### src/rtl/score_bcd_if.sv
// Score-to-BCD request/result bundle: the master drives score/load, the converter
// returns busy, the bcd_valid strobe, sat and three digit codes.
interface score_bcd_if;
  logic [15:0] score;
  logic        load;
  logic        busy;
  logic        bcd_valid;
  logic        sat;
  logic [3:0]  digit0;
  logic [3:0]  digit1;
  logic [3:0]  digit2;

  modport master (
    output score, load,
    input  busy, bcd_valid, sat, digit0, digit1, digit2
  );

  modport slave (
    input  score, load,
    output busy, bcd_valid, sat, digit0, digit1, digit2
  );
endinterface

### src/rtl/score_bcd_ctrl.sv
// Saturating binary-to-BCD score converter (double-dabble, 10 shift cycles) with one queued request.
// Define SCORE_LZ_BLANK_EN to blank leading zero hundreds/tens digits with code 4'hF.
module score_bcd_ctrl #(
  parameter int SAT_MAX = 999
) (
  input  logic         clk,
  input  logic         rst_n,
  score_bcd_if.slave   bus
);

  typedef enum logic [1:0] {IDLE, SHIFT, DONE} state_t;

  state_t      state_reg;
  logic [9:0]  bin_reg;
  logic [11:0] bcd_reg;
  logic [3:0]  cnt_reg;
  logic        sat_flag_reg;
  logic        pend_reg;
  logic [15:0] pend_score_reg;
  logic        busy_reg;
  logic        valid_reg;
  logic        sat_reg;
  logic [3:0]  digit0_reg;
  logic [3:0]  digit1_reg;
  logic [3:0]  digit2_reg;

  logic [15:0] start_score;
  logic        start_sat;
  logic [9:0]  start_bin;
  logic [11:0] bcd_adj;
  logic [21:0] dd_shift;
  logic [3:0]  hund_out;
  logic [3:0]  tens_out;

  // A fresh load in DONE wins over the queued score.
  assign start_score = (state_reg == DONE && !bus.load) ? pend_score_reg : bus.score;
  assign start_sat   = (start_score > 16'(SAT_MAX));
  assign start_bin   = start_sat ? 10'(SAT_MAX) : start_score[9:0];

  generate
    for (genvar gi = 0; gi < 3; gi++) begin : g_adj
      assign bcd_adj[gi*4 +: 4] = (bcd_reg[gi*4 +: 4] >= 4'd5) ? bcd_reg[gi*4 +: 4] + 4'd3
                                                               : bcd_reg[gi*4 +: 4];
    end
  endgenerate

  assign dd_shift = {bcd_adj, bin_reg} << 1;

`ifdef SCORE_LZ_BLANK_EN
  assign hund_out = (bcd_reg[11:8] == 4'd0) ? 4'hF : bcd_reg[11:8];
  assign tens_out = (bcd_reg[11:8] == 4'd0 && bcd_reg[7:4] == 4'd0) ? 4'hF : bcd_reg[7:4];
`else
  assign hund_out = bcd_reg[11:8];
  assign tens_out = bcd_reg[7:4];
`endif

  always_ff @(posedge clk or negedge rst_n) begin
    if (!rst_n) begin
      state_reg      <= IDLE;
      bin_reg        <= '0;
      bcd_reg        <= '0;
      cnt_reg        <= '0;
      sat_flag_reg   <= 1'b0;
      pend_reg       <= 1'b0;
      pend_score_reg <= '0;
      busy_reg       <= 1'b0;
      valid_reg      <= 1'b0;
      sat_reg        <= 1'b0;
      digit0_reg     <= '0;
      digit1_reg     <= '0;
      digit2_reg     <= '0;
    end else begin
      valid_reg <= 1'b0;
      case (state_reg)
        IDLE: begin
          if (bus.load) begin
            bin_reg      <= start_bin;
            sat_flag_reg <= start_sat;
            bcd_reg      <= '0;
            cnt_reg      <= '0;
            busy_reg     <= 1'b1;
            state_reg    <= SHIFT;
          end
        end
        SHIFT: begin
          bcd_reg <= dd_shift[21:10];
          bin_reg <= dd_shift[9:0];
          cnt_reg <= cnt_reg + 4'd1;
          if (cnt_reg == 4'd9) begin
            state_reg <= DONE;
          end
          if (bus.load) begin
            pend_reg       <= 1'b1;
            pend_score_reg <= bus.score;
          end
        end
        DONE: begin
          digit0_reg <= bcd_reg[3:0];
          digit1_reg <= tens_out;
          digit2_reg <= hund_out;
          sat_reg    <= sat_flag_reg;
          valid_reg  <= 1'b1;
          // A load arriving in DONE is still a load-while-busy, so it chains too.
          if (pend_reg || bus.load) begin
            bin_reg      <= start_bin;
            sat_flag_reg <= start_sat;
            bcd_reg      <= '0;
            cnt_reg      <= '0;
            pend_reg     <= 1'b0;
            state_reg    <= SHIFT;
          end else begin
            busy_reg  <= 1'b0;
            state_reg <= IDLE;
          end
        end
        default: begin
          busy_reg  <= 1'b0;
          state_reg <= IDLE;
        end
      endcase
    end
  end

  assign bus.busy      = busy_reg;
  assign bus.bcd_valid = valid_reg;
  assign bus.sat       = sat_reg;
  assign bus.digit0    = digit0_reg;
  assign bus.digit1    = digit1_reg;
  assign bus.digit2    = digit2_reg;

endmodule

### src/flat_wrapper.sv
// flat-port wrapper written by rule: the top's interface ports become plain ports
module score_bcd_ctrl_flat 
#(
  parameter int SAT_MAX = 999
)
  (clk, rst_n, bus_score, bus_load, bus_busy, bus_bcd_valid, bus_sat, bus_digit0, bus_digit1, bus_digit2);
  score_bcd_if bus_i ();
  input  logic clk;
  input  logic rst_n;
  input wire logic [$bits(bus_i.score)-1:0] bus_score;
  input wire logic [$bits(bus_i.load)-1:0] bus_load;
  output wire logic [$bits(bus_i.busy)-1:0] bus_busy;
  output wire logic [$bits(bus_i.bcd_valid)-1:0] bus_bcd_valid;
  output wire logic [$bits(bus_i.sat)-1:0] bus_sat;
  output wire logic [$bits(bus_i.digit0)-1:0] bus_digit0;
  output wire logic [$bits(bus_i.digit1)-1:0] bus_digit1;
  output wire logic [$bits(bus_i.digit2)-1:0] bus_digit2;
  assign bus_i.score = bus_score;
  assign bus_i.load = bus_load;
  assign bus_busy = bus_i.busy;
  assign bus_bcd_valid = bus_i.bcd_valid;
  assign bus_sat = bus_i.sat;
  assign bus_digit0 = bus_i.digit0;
  assign bus_digit1 = bus_i.digit1;
  assign bus_digit2 = bus_i.digit2;
  score_bcd_ctrl #(.SAT_MAX(SAT_MAX)) u_core (.clk(clk), .rst_n(rst_n), .bus(bus_i));
endmodule
### config.mk
export PLATFORM = ihp-sg13g2
export DESIGN_NAME = score_bcd_ctrl_flat
export DESIGN_NICKNAME = d
export VERILOG_FILES = /design/src/rtl/score_bcd_if.sv /design/src/rtl/score_bcd_ctrl.sv /design/src/flat_wrapper.sv
export SDC_FILE = /design/constraint.sdc
export NUM_CORES = 1
export LEC_CHECK = 0
export ABC_CLOCK_PERIOD_IN_PS = 1950
export BUFFER_PORTS_ARGS = -buffer_cell sg13g2_buf_2
export CAP_MARGIN = 40
export CORE_AREA = 20 20 128 131
export DETAILED_ROUTE_END_ITERATION = 8
export DIE_AREA = 0 0 148 151
export GPL_ROUTABILITY_DRIVEN = 0
export HOLD_SLACK_MARGIN = 0.03
export PLACE_DENSITY_LB_ADDON = 0.12
export SLEW_MARGIN = 10
export SYNTH_ARGS = -nofsm -noshare
export SYNTH_HDL_FRONTEND = slang
export SYNTH_SLANG_ARGS = --single-unit
export TNS_END_PERCENT = 10
### constraint.sdc
create_clock -name clk -period 1.95 [get_ports clk]
set_input_delay 0.0975 -clock clk [delete_from_list [all_inputs] [get_ports clk]]
set_output_delay 0.0975 -clock clk [all_outputs]
set_load 0.01 [all_outputs]
==> impl_metrics.yaml, run 1 <==
logic_synthesis:
  netlist_top_cells_area: "dfrbpq_1, mux2_1, o21ai_1"
  synthesis.area_mm2: 0.00506
  synth_fp_nets: 284
  synth_ff_type: "dfrbpq_1"
  ys_warn_count: 1
  yosysTopAreaCell: "dfrbpq_1"
  synth-seq-area-share_pct: 59.1
  synthDominantCellAreaShare_pct: 59.1
  synthMostInstantiatedCell: "dfrbpq_1"
  synthCells: 265
  synth_area_per_cell_um2: 19.1
  synth_commonest_cells: "dfrbpq_1, o21ai_1, mux2_1"
  ys_ff_latch: 61
  synth.distinct_cells: 26
power:
  p_int_uw: 3430
  peakVddDrop_mv: 6.24
  power_frac_clock_pct: 21.9
  switching_share_pct: 22.5
  combPwrFrac_pct: 20.1
  power.density_mw_per_mm2: 720
  p_leak_uw: 0.367
  p_switching_uw: 993
  seqPwrFrac_pct: 58.1
global_routing:
  grt_max_degree: 17
  track_usage_pct: 5.54
  antenna_found_initial: 0
  grt_pass1_vias: 2221
  grt_pass1_wl_um: 13500
  grt_overflow_total: 0
clock_network:
  clockBufferDepth: 2
  clk_latency_ns: 0.33
  cts_hold_buf: 17
  clk_pin_slew_ns: 0.03
  root_buffer: "buf_4"
  cts_resized: 0
  clock_sinks: 61
  cts_tree: "done"
  cts_buffers: 17
  htree_levels: 4
  cts_setup_buffers: 0
worst_setup_path:
  ff2ff_path_depth: 6
  cp_max_fo: 8
  worstReg2RegStart: "u_core.state_reg[0]"
  crit_top_cell: "buf_1"
  cpPeakStageDelay_ns: 0.30
  path_class: "flop to flop"
  path_cells: "nand2b_1 > nor2_2 > buf_1 > buf_1 > mux2_1 > a21o_1"
  critical-path-slowest-cell: "nand2b_1"
  path_buf_inv: 2
  required_ns: 2.17
  worstPathArrival_ns: 1.70
  cp-start-kind: "flop"
  reg2reg_slack_ns: 0.47
  end_kind: "flop"
  r2r-end: "u_core.bin_reg[3]"
  crit_family: "simple AND/OR/NAND/NOR gates"
timing:
  finalHoldViolations: 0
  drv_slew: 0
  setup_tns_ns: 0
  drv_fanout: 1
  setup_violations: 0
  grt_setup_unrepaired: "no"
  worst-slew-pin-transition_ns: 0.320
  max_freq_mhz: 675
  maxSlewHeadroom_pct: 87.3
  period_needed_ns: 1.48
  fin_skew_ns: 0.00163
  finalCritPeriodShare_pct: 75.9
route:
  vias_per_cell: 5.99
  ant_nets: 0
  wl_metal3_um: 3910
  wl_metal2_um: 4280
  vias: 2084
  maxUsedRoutingLayer: "Metal4"
  drt_iter0_drc: 149
  dr.pass1.iters: 4
  metal4WireLength_um: 132
  wl_per_cell_um: 23.9
  finalWirelength_um: 8320
  drc: 0
placement:
  io_buffer_count: 33
  post-dp-hpwl_um: 6170
  place_area_mm2: 0.00544
die:
  start_util_pct: 44.5
  coreArea_mm2: 0.0114
  die_w_um: 148
  ios: 34
  dieArea_mm2: 0.0223
  tapCellCount: 0
  core.rowCount: 28
  fp.dieH_um: 151
worst_hold_path:
  holdPathStages: 2
  hold_end: "u_core.bus.digit1[2]"
  hp-start: "u_core.bus.digit1[2]"
  hold_class: "flop to flop"
job:
  maxCapViolCount: 0
final_layout:
  syn2layout_area_growth_pct: 21.3
  multiInputGateArea_mm2: 0.00188
  seq_area_mm2: 0.00299
  fin_area_mm2: 0.00614
  largest_reg_flops: 16
  drive_above_1_share_pct: 14.7
  fill_cells: 623
  finalNetCount: 366
  antenna_cells: 0
run_status:
  status: "complete, but fails checks"
  failed_checks: "fanout limit"
==> how the worst max path moves through the flow <==
stage	startpoint	end	slack, ns	cells past startpoint
after floorplan	u_core.state_reg[0]	u_core.bin_reg[0]	0.88	6
after detailed placement	u_core.state_reg[0]	u_core.bin_reg[4]	0.45	6
after global routing	u_core.state_reg[0]	u_core.bin_reg[4]	0.34	6
final	u_core.state_reg[0]	u_core.bin_reg[3]	0.47	6
after global placement	u_core.state_reg[0]	u_core.bin_reg[3]	0.55	6
after CTS	u_core.state_reg[0]	u_core.bin_reg[4]	0.45	6
==> power groups by stage <==
| stage | Sequential [uW] | Clock (uW) | Combinational (uW) |
|---|---|---|---|
| floorplan | 2550 | 0 | 615 |
| global placement | 2580 | 0 | 856 |
| detailed placement | 2590 | 0 | 867 |
| CTS | 2570 | 987 | 897 |
| global route | 2610 | 1040 | 1000 |
| finish | 2570 | 968 | 887 |
==> final cells by class <==
class	count	share of cell area (%)
sequential	61	48.7
multi-input combinational	175	30.7
timing repair buffer	75	12.5
clock buffer	17	6.38
inverter	17	1.51
clock inverter	3	0.266
==> layout by cell type (no fill, tap or decap), types with 2 or more instances in the layout <==
master	count
nand4_1	2
o21ai_1	39
buf_1	24
nor3_1	5
nor4_1	3
nand3_1	4
buf_8	16
buf_2	33
xor2_1	3
a22oi_1	13
dlygate4sd3_1	18
xnor2_1	2
a21oi_1	10
or2_1	2
dfrbpq_1	61
nor2_1	19
inv_1	20
nand2b_1	12
a21o_1	3
nand2_1	21
mux2_1	31
==> through the flow <==
stage	util, %	worst slack, ns	hold slack [ns]	cells	power, uW
5_1_grt	53.9	0.343	0.301	348	4650
6_report	53.9	0.469	0.284	348	4420
4_1_cts	53.8	0.451	0.0350	347	4460
2_1_floorplan	-	0.883	0.195	265	3160
3_5_place_dp	47.8	0.451	0.277	310	3460
3_3_place_gp	47.8	0.555	0.272	310	3440
==> metal layers <==
metal	vias up	global-route usage [%]
Metal4	0	0
Metal3	23	9.22
Metal5	-	0
Metal1	1135	-
Metal2	926	13.5
==> worst reg2reg max path, stage delays in order (launching register included) <==
cell and delay (ns):
dfrbpq_1 0.22, nand2b_1 0.30, nor2_2 0.14, buf_1 0.19, buf_1 0.21, mux2_1 0.20, a21o_1 0.11
==> cell families after synthesis <==
group | count (synthesis) | synth area share, %
AO/OA/AOI/OAI | 65 | 12.3
flip-flops | 61 | 59.1
multiplexers | 31 | 11.1
XOR/XNOR | 5 | 1.43
buffers and inverters | 29 | 3.73
AND/OR/NAND/NOR | 74 | 12.3
Power figures use the tool's default switching activity.
==> run 2, diff against run 1 <==
ABC_CLOCK_PERIOD_IN_PS = 1400   (was 1950)
clock period = 1.4 ns   (was 1.95 ns; I/O delays follow)
==> run 2 against run 1 <==
Net effect:
- the run still ends with fanout limit unresolved
- fmax grew 29%
- clock skew grew 0.00099 ns
- via count is 0.72% higher
- combinational power grew 42%
- flip-flop and latch count unchanged
- design area rose by 1.3%
- core utilization grew 0.69 points
- largest cell class unchanged
- final cell count is 2.9% higher
- worst setup slack lost 0.22 ns
- largest power group unchanged
- register-to-register slack worse by 0.22 ns
==> impl_metrics.yaml, run 2 (synthesized netlist as in run 1, its figures left out) <==
run_status:
  status: "complete, but fails checks"
  failed_checks: "fanout limit"
final_layout:
  postLayoutCoreUtil_pct: 54.6
  drive_above_1_share_pct: 15.1
  layout_commonest_cell: "dfrbpq_1"
  largest_reg_flops: 16
  antenna_cells: 0
  mostFrequentLayoutCells: "dfrbpq_1, o21ai_1, buf_2"
  stdcell_count: 358
  finalNetCount: 376
  syn2layout_area_growth_pct: 22.9
clock_network:
  clk_latency_ns: 0.33
  cts_setup_buffers: 0
  cts_buffers: 17
  root_buffer: "buf_4"
  htree_levels: 4
  clk_pin_slew_ns: 0.03
  clockBufferDepth: 2
  cts_tree: "done"
  clock_sinks: 61
  cts_resized: 0
timing:
  fin_skew_ns: 0.00263
  finalCritPeriodShare_pct: 82.1
  setup_tns_ns: 0
  drv_slew: 0
  setup_violations: 0
  finalHoldViolations: 0
  period_needed_ns: 1.15
  worst-slew-pin-transition_ns: 0.295
  setup_ws_ns: 0.250
  drv_fanout: 1
  maxSlewHeadroom_pct: 88.2
  max_freq_mhz: 870
  grt_setup_unrepaired: "no"
power:
  power.density_mw_per_mm2: 996
  p_int_uw: 4790
  switching_share_pct: 22.6
  peakVddDrop_mv: 6.11
  finalPower_uw: 6190
  p_switching_uw: 1400
  power_frac_clock_pct: 21.9
  p_leak_uw: 0.362
  combPwrFrac_pct: 20.4
  seqPwrFrac_pct: 57.7
global_routing:
  grt_pass1_wl_um: 13300
  grt_max_degree: 17
  grt_overflow_total: 0
  track_usage_pct: 5.50
  antenna_found_initial: 0
  grt_pass1_vias: 2170
die:
  coreArea_mm2: 0.0114
  start_util_pct: 44.5
  fp.dieH_um: 151
  tapCellCount: 0
  ios: 34
  die_w_um: 148
  core.rowCount: 28
  dieArea_mm2: 0.0223
worst_setup_path:
  r2r-end: "u_core.bin_reg[3]"
  cp-start-kind: "flop"
  path_class: "flop to flop"
  path_buf_inv: 2
  cp_max_fo: 7
  critical-path-slowest-cell: "dfrbpq_1"
  required_ns: 1.62
  crit_family: "buffers and inverters"
  worstPathArrival_ns: 1.36
  worstReg2RegStart: "u_core.state_reg[0]"
  path_cells: "nand2b_1 > nor2_2 > buf_1 > buf_2 > mux2_1 > a21o_1"
  end_kind: "flop"
  ff2ff_path_depth: 6
  reg2reg_slack_ns: 0.25
  cpPeakStageDelay_ns: 0.22
route:
  finalWirelength_um: 8450
  dr.pass1.iters: 4
  drc: 0
  vias_per_cell: 5.86
  ant_nets: 0
  vias: 2099
  drt_iter0_drc: 109
  wl_per_cell_um: 23.6
worst_hold_path:
  hold_class: "flop to flop"
  holdPathStages: 2
  hp-start: "u_core.bus.digit0[2]"
  hold_end: "u_core.bus.digit0[2]"
placement:
  place_ws_ns: 0.250
  io_buffer_count: 33
  post-dp-hpwl_um: 6350
  dp.cells: 320
job:
  maxCapViolCount: 0
run 2: cell types whose count changed in the layout (fill, tap and decap cells not counted), sizes merged:
cell / change
buf: +10
run 2: worst reg2reg max path: stages (launching register included):
cell and delay (ns):
dfrbpq_1 0.22, nand2b_1 0.13, nor2_2 0.09, buf_1 0.16, buf_2 0.15, mux2_1 0.17, a21o_1 0.11
run 2: what timing repair did:
item,in CTS,in global routing
hold buffers,18,0
hold endpoints to repair,24,0
setup endpoints to repair,0,0
run 2: power groups by stage:
stage	clock (uW)	sequential, uW	combinational (uW)
floorplan	0	3550	857
global placement	0	3600	1220
detailed placement	0	3600	1240
CTS	1380	3580	1280
global route	1450	3630	1410
finish	1350	3570	1260
run 2: stage by stage:
step | hold slack, ns | cell area [um^2]
6_report | 0.282 | 6220
5_1_grt | 0.285 | 6220
4_1_cts | 0.285 | 6220
3_5_place_dp | 0.269 | 5510
3_3_place_gp | 0.269 | 5510
2_1_floorplan | 0.167 | 5060
run 2: layout make-up:
cell class / count / area (um^2)
clock buffer: 17 / 392
clock inverter: 3 / 16.3
multi-input combinational: 175 / 1880
inverter: 17 / 92.5
timing repair buffer: 85 / 846
sequential: 61 / 2990
fill: 628 / 5160
run 2: metal layers:
| layer | GRT usage, % | vias up | routed length, um |
|---|---|---|---|
| Metal2 | 14.5 | 913 | 4600 |
| Metal1 | - | 1153 | - |
| Metal4 | 0 | 0 | 130 |
| Metal5 | 0 | - | 0 |
| Metal3 | 8.35 | 33 | 3720 |
run 2: worst max path at each step:
| stage | from | end | slack [ns] | depth (start not counted) |
|---|---|---|---|---|
| 2_1_floorplan | u_core.state_reg[0] | u_core.bin_reg[0] | 0.33 | 6 |
| 3_3_place_gp | u_core.pend_score_reg[12] | u_core.bin_reg[3] | 0.28 | 5 |
| 3_5_place_dp | u_core.state_reg[0] | u_core.bin_reg[3] | 0.25 | 6 |
| 4_1_cts | u_core.state_reg[0] | u_core.bin_reg[3] | 0.25 | 6 |
| 5_1_grt | u_core.state_reg[0] | u_core.bcd_reg[3] | 0.14 | 7 |
| 6_report | u_core.state_reg[0] | u_core.bin_reg[3] | 0.25 | 6 |
==> run 3, diff against run 2 <==
ABC_CLOCK_PERIOD_IN_PS = 1000   (was 1400)
clock period = 1 ns   (was 1.4 ns; I/O delays follow)
==> run 3 against run 2 <==
Net effect:
- the flow still finishes with violations (fanout limit)
- first-iteration DRC count is 8.3% higher
- die area stayed put
- flip-flop and latch count stayed put
- largest cell class unchanged
- worst setup slack worse by 0.22 ns
- sequential power is 40% higher
- power is 44% higher
- clock skew is 0.0015 ns higher
- non-clock buffer count is 15 higher
==> impl_metrics.yaml, run 3 (synthesized netlist as in run 1, its figures left out) <==
route:
  finalWirelength_um: 8500
  ant_nets: 0
  dr.pass1.iters: 4
  vias_per_cell: 5.73
  vias: 2138
  drc: 0
  wl_per_cell_um: 22.8
  drt_iter0_drc: 118
worst_setup_path:
  ff2ff_path_depth: 7
  critical-path-slowest-cell: "dfrbpq_2"
  cp_max_fo: 8
  cp-start-kind: "flop"
  path_class: "flop to flop"
  crit_top_cell: "buf_2"
  path_buf_inv: 4
  reg2reg_slack_ns: 0.03
  end_kind: "flop"
  r2r-end: "u_core.bcd_reg[9]"
  worstPathArrival_ns: 1.19
  worst-path-stages: 7
  path_cells: "buf_2 > inv_1 > nor2_2 > buf_8 > buf_2 > o21ai_1 > a21o_1"
  required_ns: 1.22
  cpPeakStageDelay_ns: 0.19
  crit_end: "u_core.bcd_reg[9]"
  crit_start: "u_core.state_reg[0]"
  crit_family: "buffers and inverters"
  worstReg2RegStart: "u_core.state_reg[0]"
placement:
  io_buffer_count: 33
  post-dp-hpwl_um: 6310
  place_ws_ns: -0.0399
die:
  fp.dieH_um: 151
  die_w_um: 148
  dieArea_mm2: 0.0223
  start_util_pct: 44.5
  ios: 34
  coreArea_mm2: 0.0114
  core.rowCount: 28
  tapCellCount: 0
timing:
  drv_fanout: 1
  max_freq_mhz: 1030
  whs_ns: 0.229
  setup_ws_ns: 0.0268
  grt_setup_unrepaired: "yes"
  worst-slew-pin-transition_ns: 0.212
  period_needed_ns: 0.973
  fin_skew_ns: 0.00417
  finalCritPeriodShare_pct: 97.3
  drv_slew: 0
  finalHoldViolations: 0
  setup_violations: 0
  maxSlewHeadroom_pct: 91.5
global_routing:
  grt_pass1_vias: 2238
  grtUsagemetal2_pct: 14.3
  metal4_usage_pct: 0
  grt_max_degree: 17
  grt_overflow_total: 0
  antenna_found_initial: 0
  busiest_layer: "Metal2"
  use_metal3_pct: 8.67
  track_usage_pct: 5.56
  grt_pass1_wl_um: 13500
power:
  peakVddDrop_mv: 10.6
  power.density_mw_per_mm2: 1370
  p_leak_uw: 0.353
  finalPower_uw: 8910
final_layout:
  finalNetCount: 391
  syn2layout_area_growth_pct: 28.6
  seq_area_mm2: 0.00299
  layout_commonest_cell: "dfrbpq_1"
  multiInputGateArea_mm2: 0.00194
  mostFrequentLayoutCells: "dfrbpq_1, buf_2, o21ai_1"
  drive_above_1_share_pct: 23.6
  largest_reg_flops: 16
  fill_cells: 610
  antenna_cells: 0
run_status:
  status: "complete, but fails checks"
  failed_checks: "fanout limit"
clock_network:
  cts_tree: "done"
  clockBufferDepth: 2
  clock_sinks: 61
  htree_levels: 4
  root_buffer: "buf_4"
  cts_buffers: 17
  clk_latency_ns: 0.34
  clk_pin_slew_ns: 0.03
job:
  maxCapViolCount: 0
worst_hold_path:
  hold_class: "primary input to flop"
==> run 3: cell type report <==
class | instances | share of cell area (%)
sequential | 61 | 46.0
inverter | 17 | 1.42
clock buffer | 17 | 6.02
clock inverter | 3 | 0.251
multi-input combinational | 175 | 29.8
timing repair buffer | 100 | 16.5
==> run 3: where the power goes <==
| group | internal (uW) | switching (uW) |
|---|---|---|
| clock network | 1210 | 672 |
| registers | 4600 | 410 |
| logic | 1090 | 918 |
==> run 3: worst min-delay path by stage <==
stage	startpoint	to	slack [ns]	cells after the start
6_report	bus_score[11]	u_core.bin_reg[8]	0.23	7
4_1_cts	bus_score[11]	u_core.bin_reg[8]	0.17	6
3_3_place_gp	bus_score[10]	u_core.pend_score_reg[10]	0.25	2
3_5_place_dp	bus_score[13]	u_core.pend_score_reg[13]	0.25	2
5_1_grt	bus_score[14]	u_core.bin_reg[4]	0.24	7
2_1_floorplan	rst_n	u_core.bcd_reg[0]	0.15	0
==> run 3: worst register-to-register path: stages (launching register included) <==
cell	delay, ns
dfrbpq_2	0.19
buf_2	0.10
inv_1	0.05
nor2_2	0.09
buf_8	0.10
buf_2	0.12
o21ai_1	0.09
a21o_1	0.12
==> run 3: per-layer routing <==
layer,up-vias,wire length [um]
Metal3,15,3810
Metal4,0,60
Metal2,938,4630
Metal1,1185,-
Metal5,-,0
==> run 3: metrics by stage <==
step	setup TNS, ns	area [um^2]	utilization (%)	std cells
CTS	0	6380	56.1	371
detailed placement	-0.641	5660	49.8	332
global route	-0.0686	6510	57.2	373
global placement	-0.00826	5660	49.8	332
floorplan	-0.740	5060	-	265
finish	0	6510	57.2	373
==> run 3: timing repair <==
action / CTS / global route
hold endpoints to repair: 26 / 0
gates resized for setup: 3 / 22
endpoints found under the setup margin: 25 / 46
pin swaps: 0 / 11
hold buffers: 18 / 0
setup buffers: 1 / 2
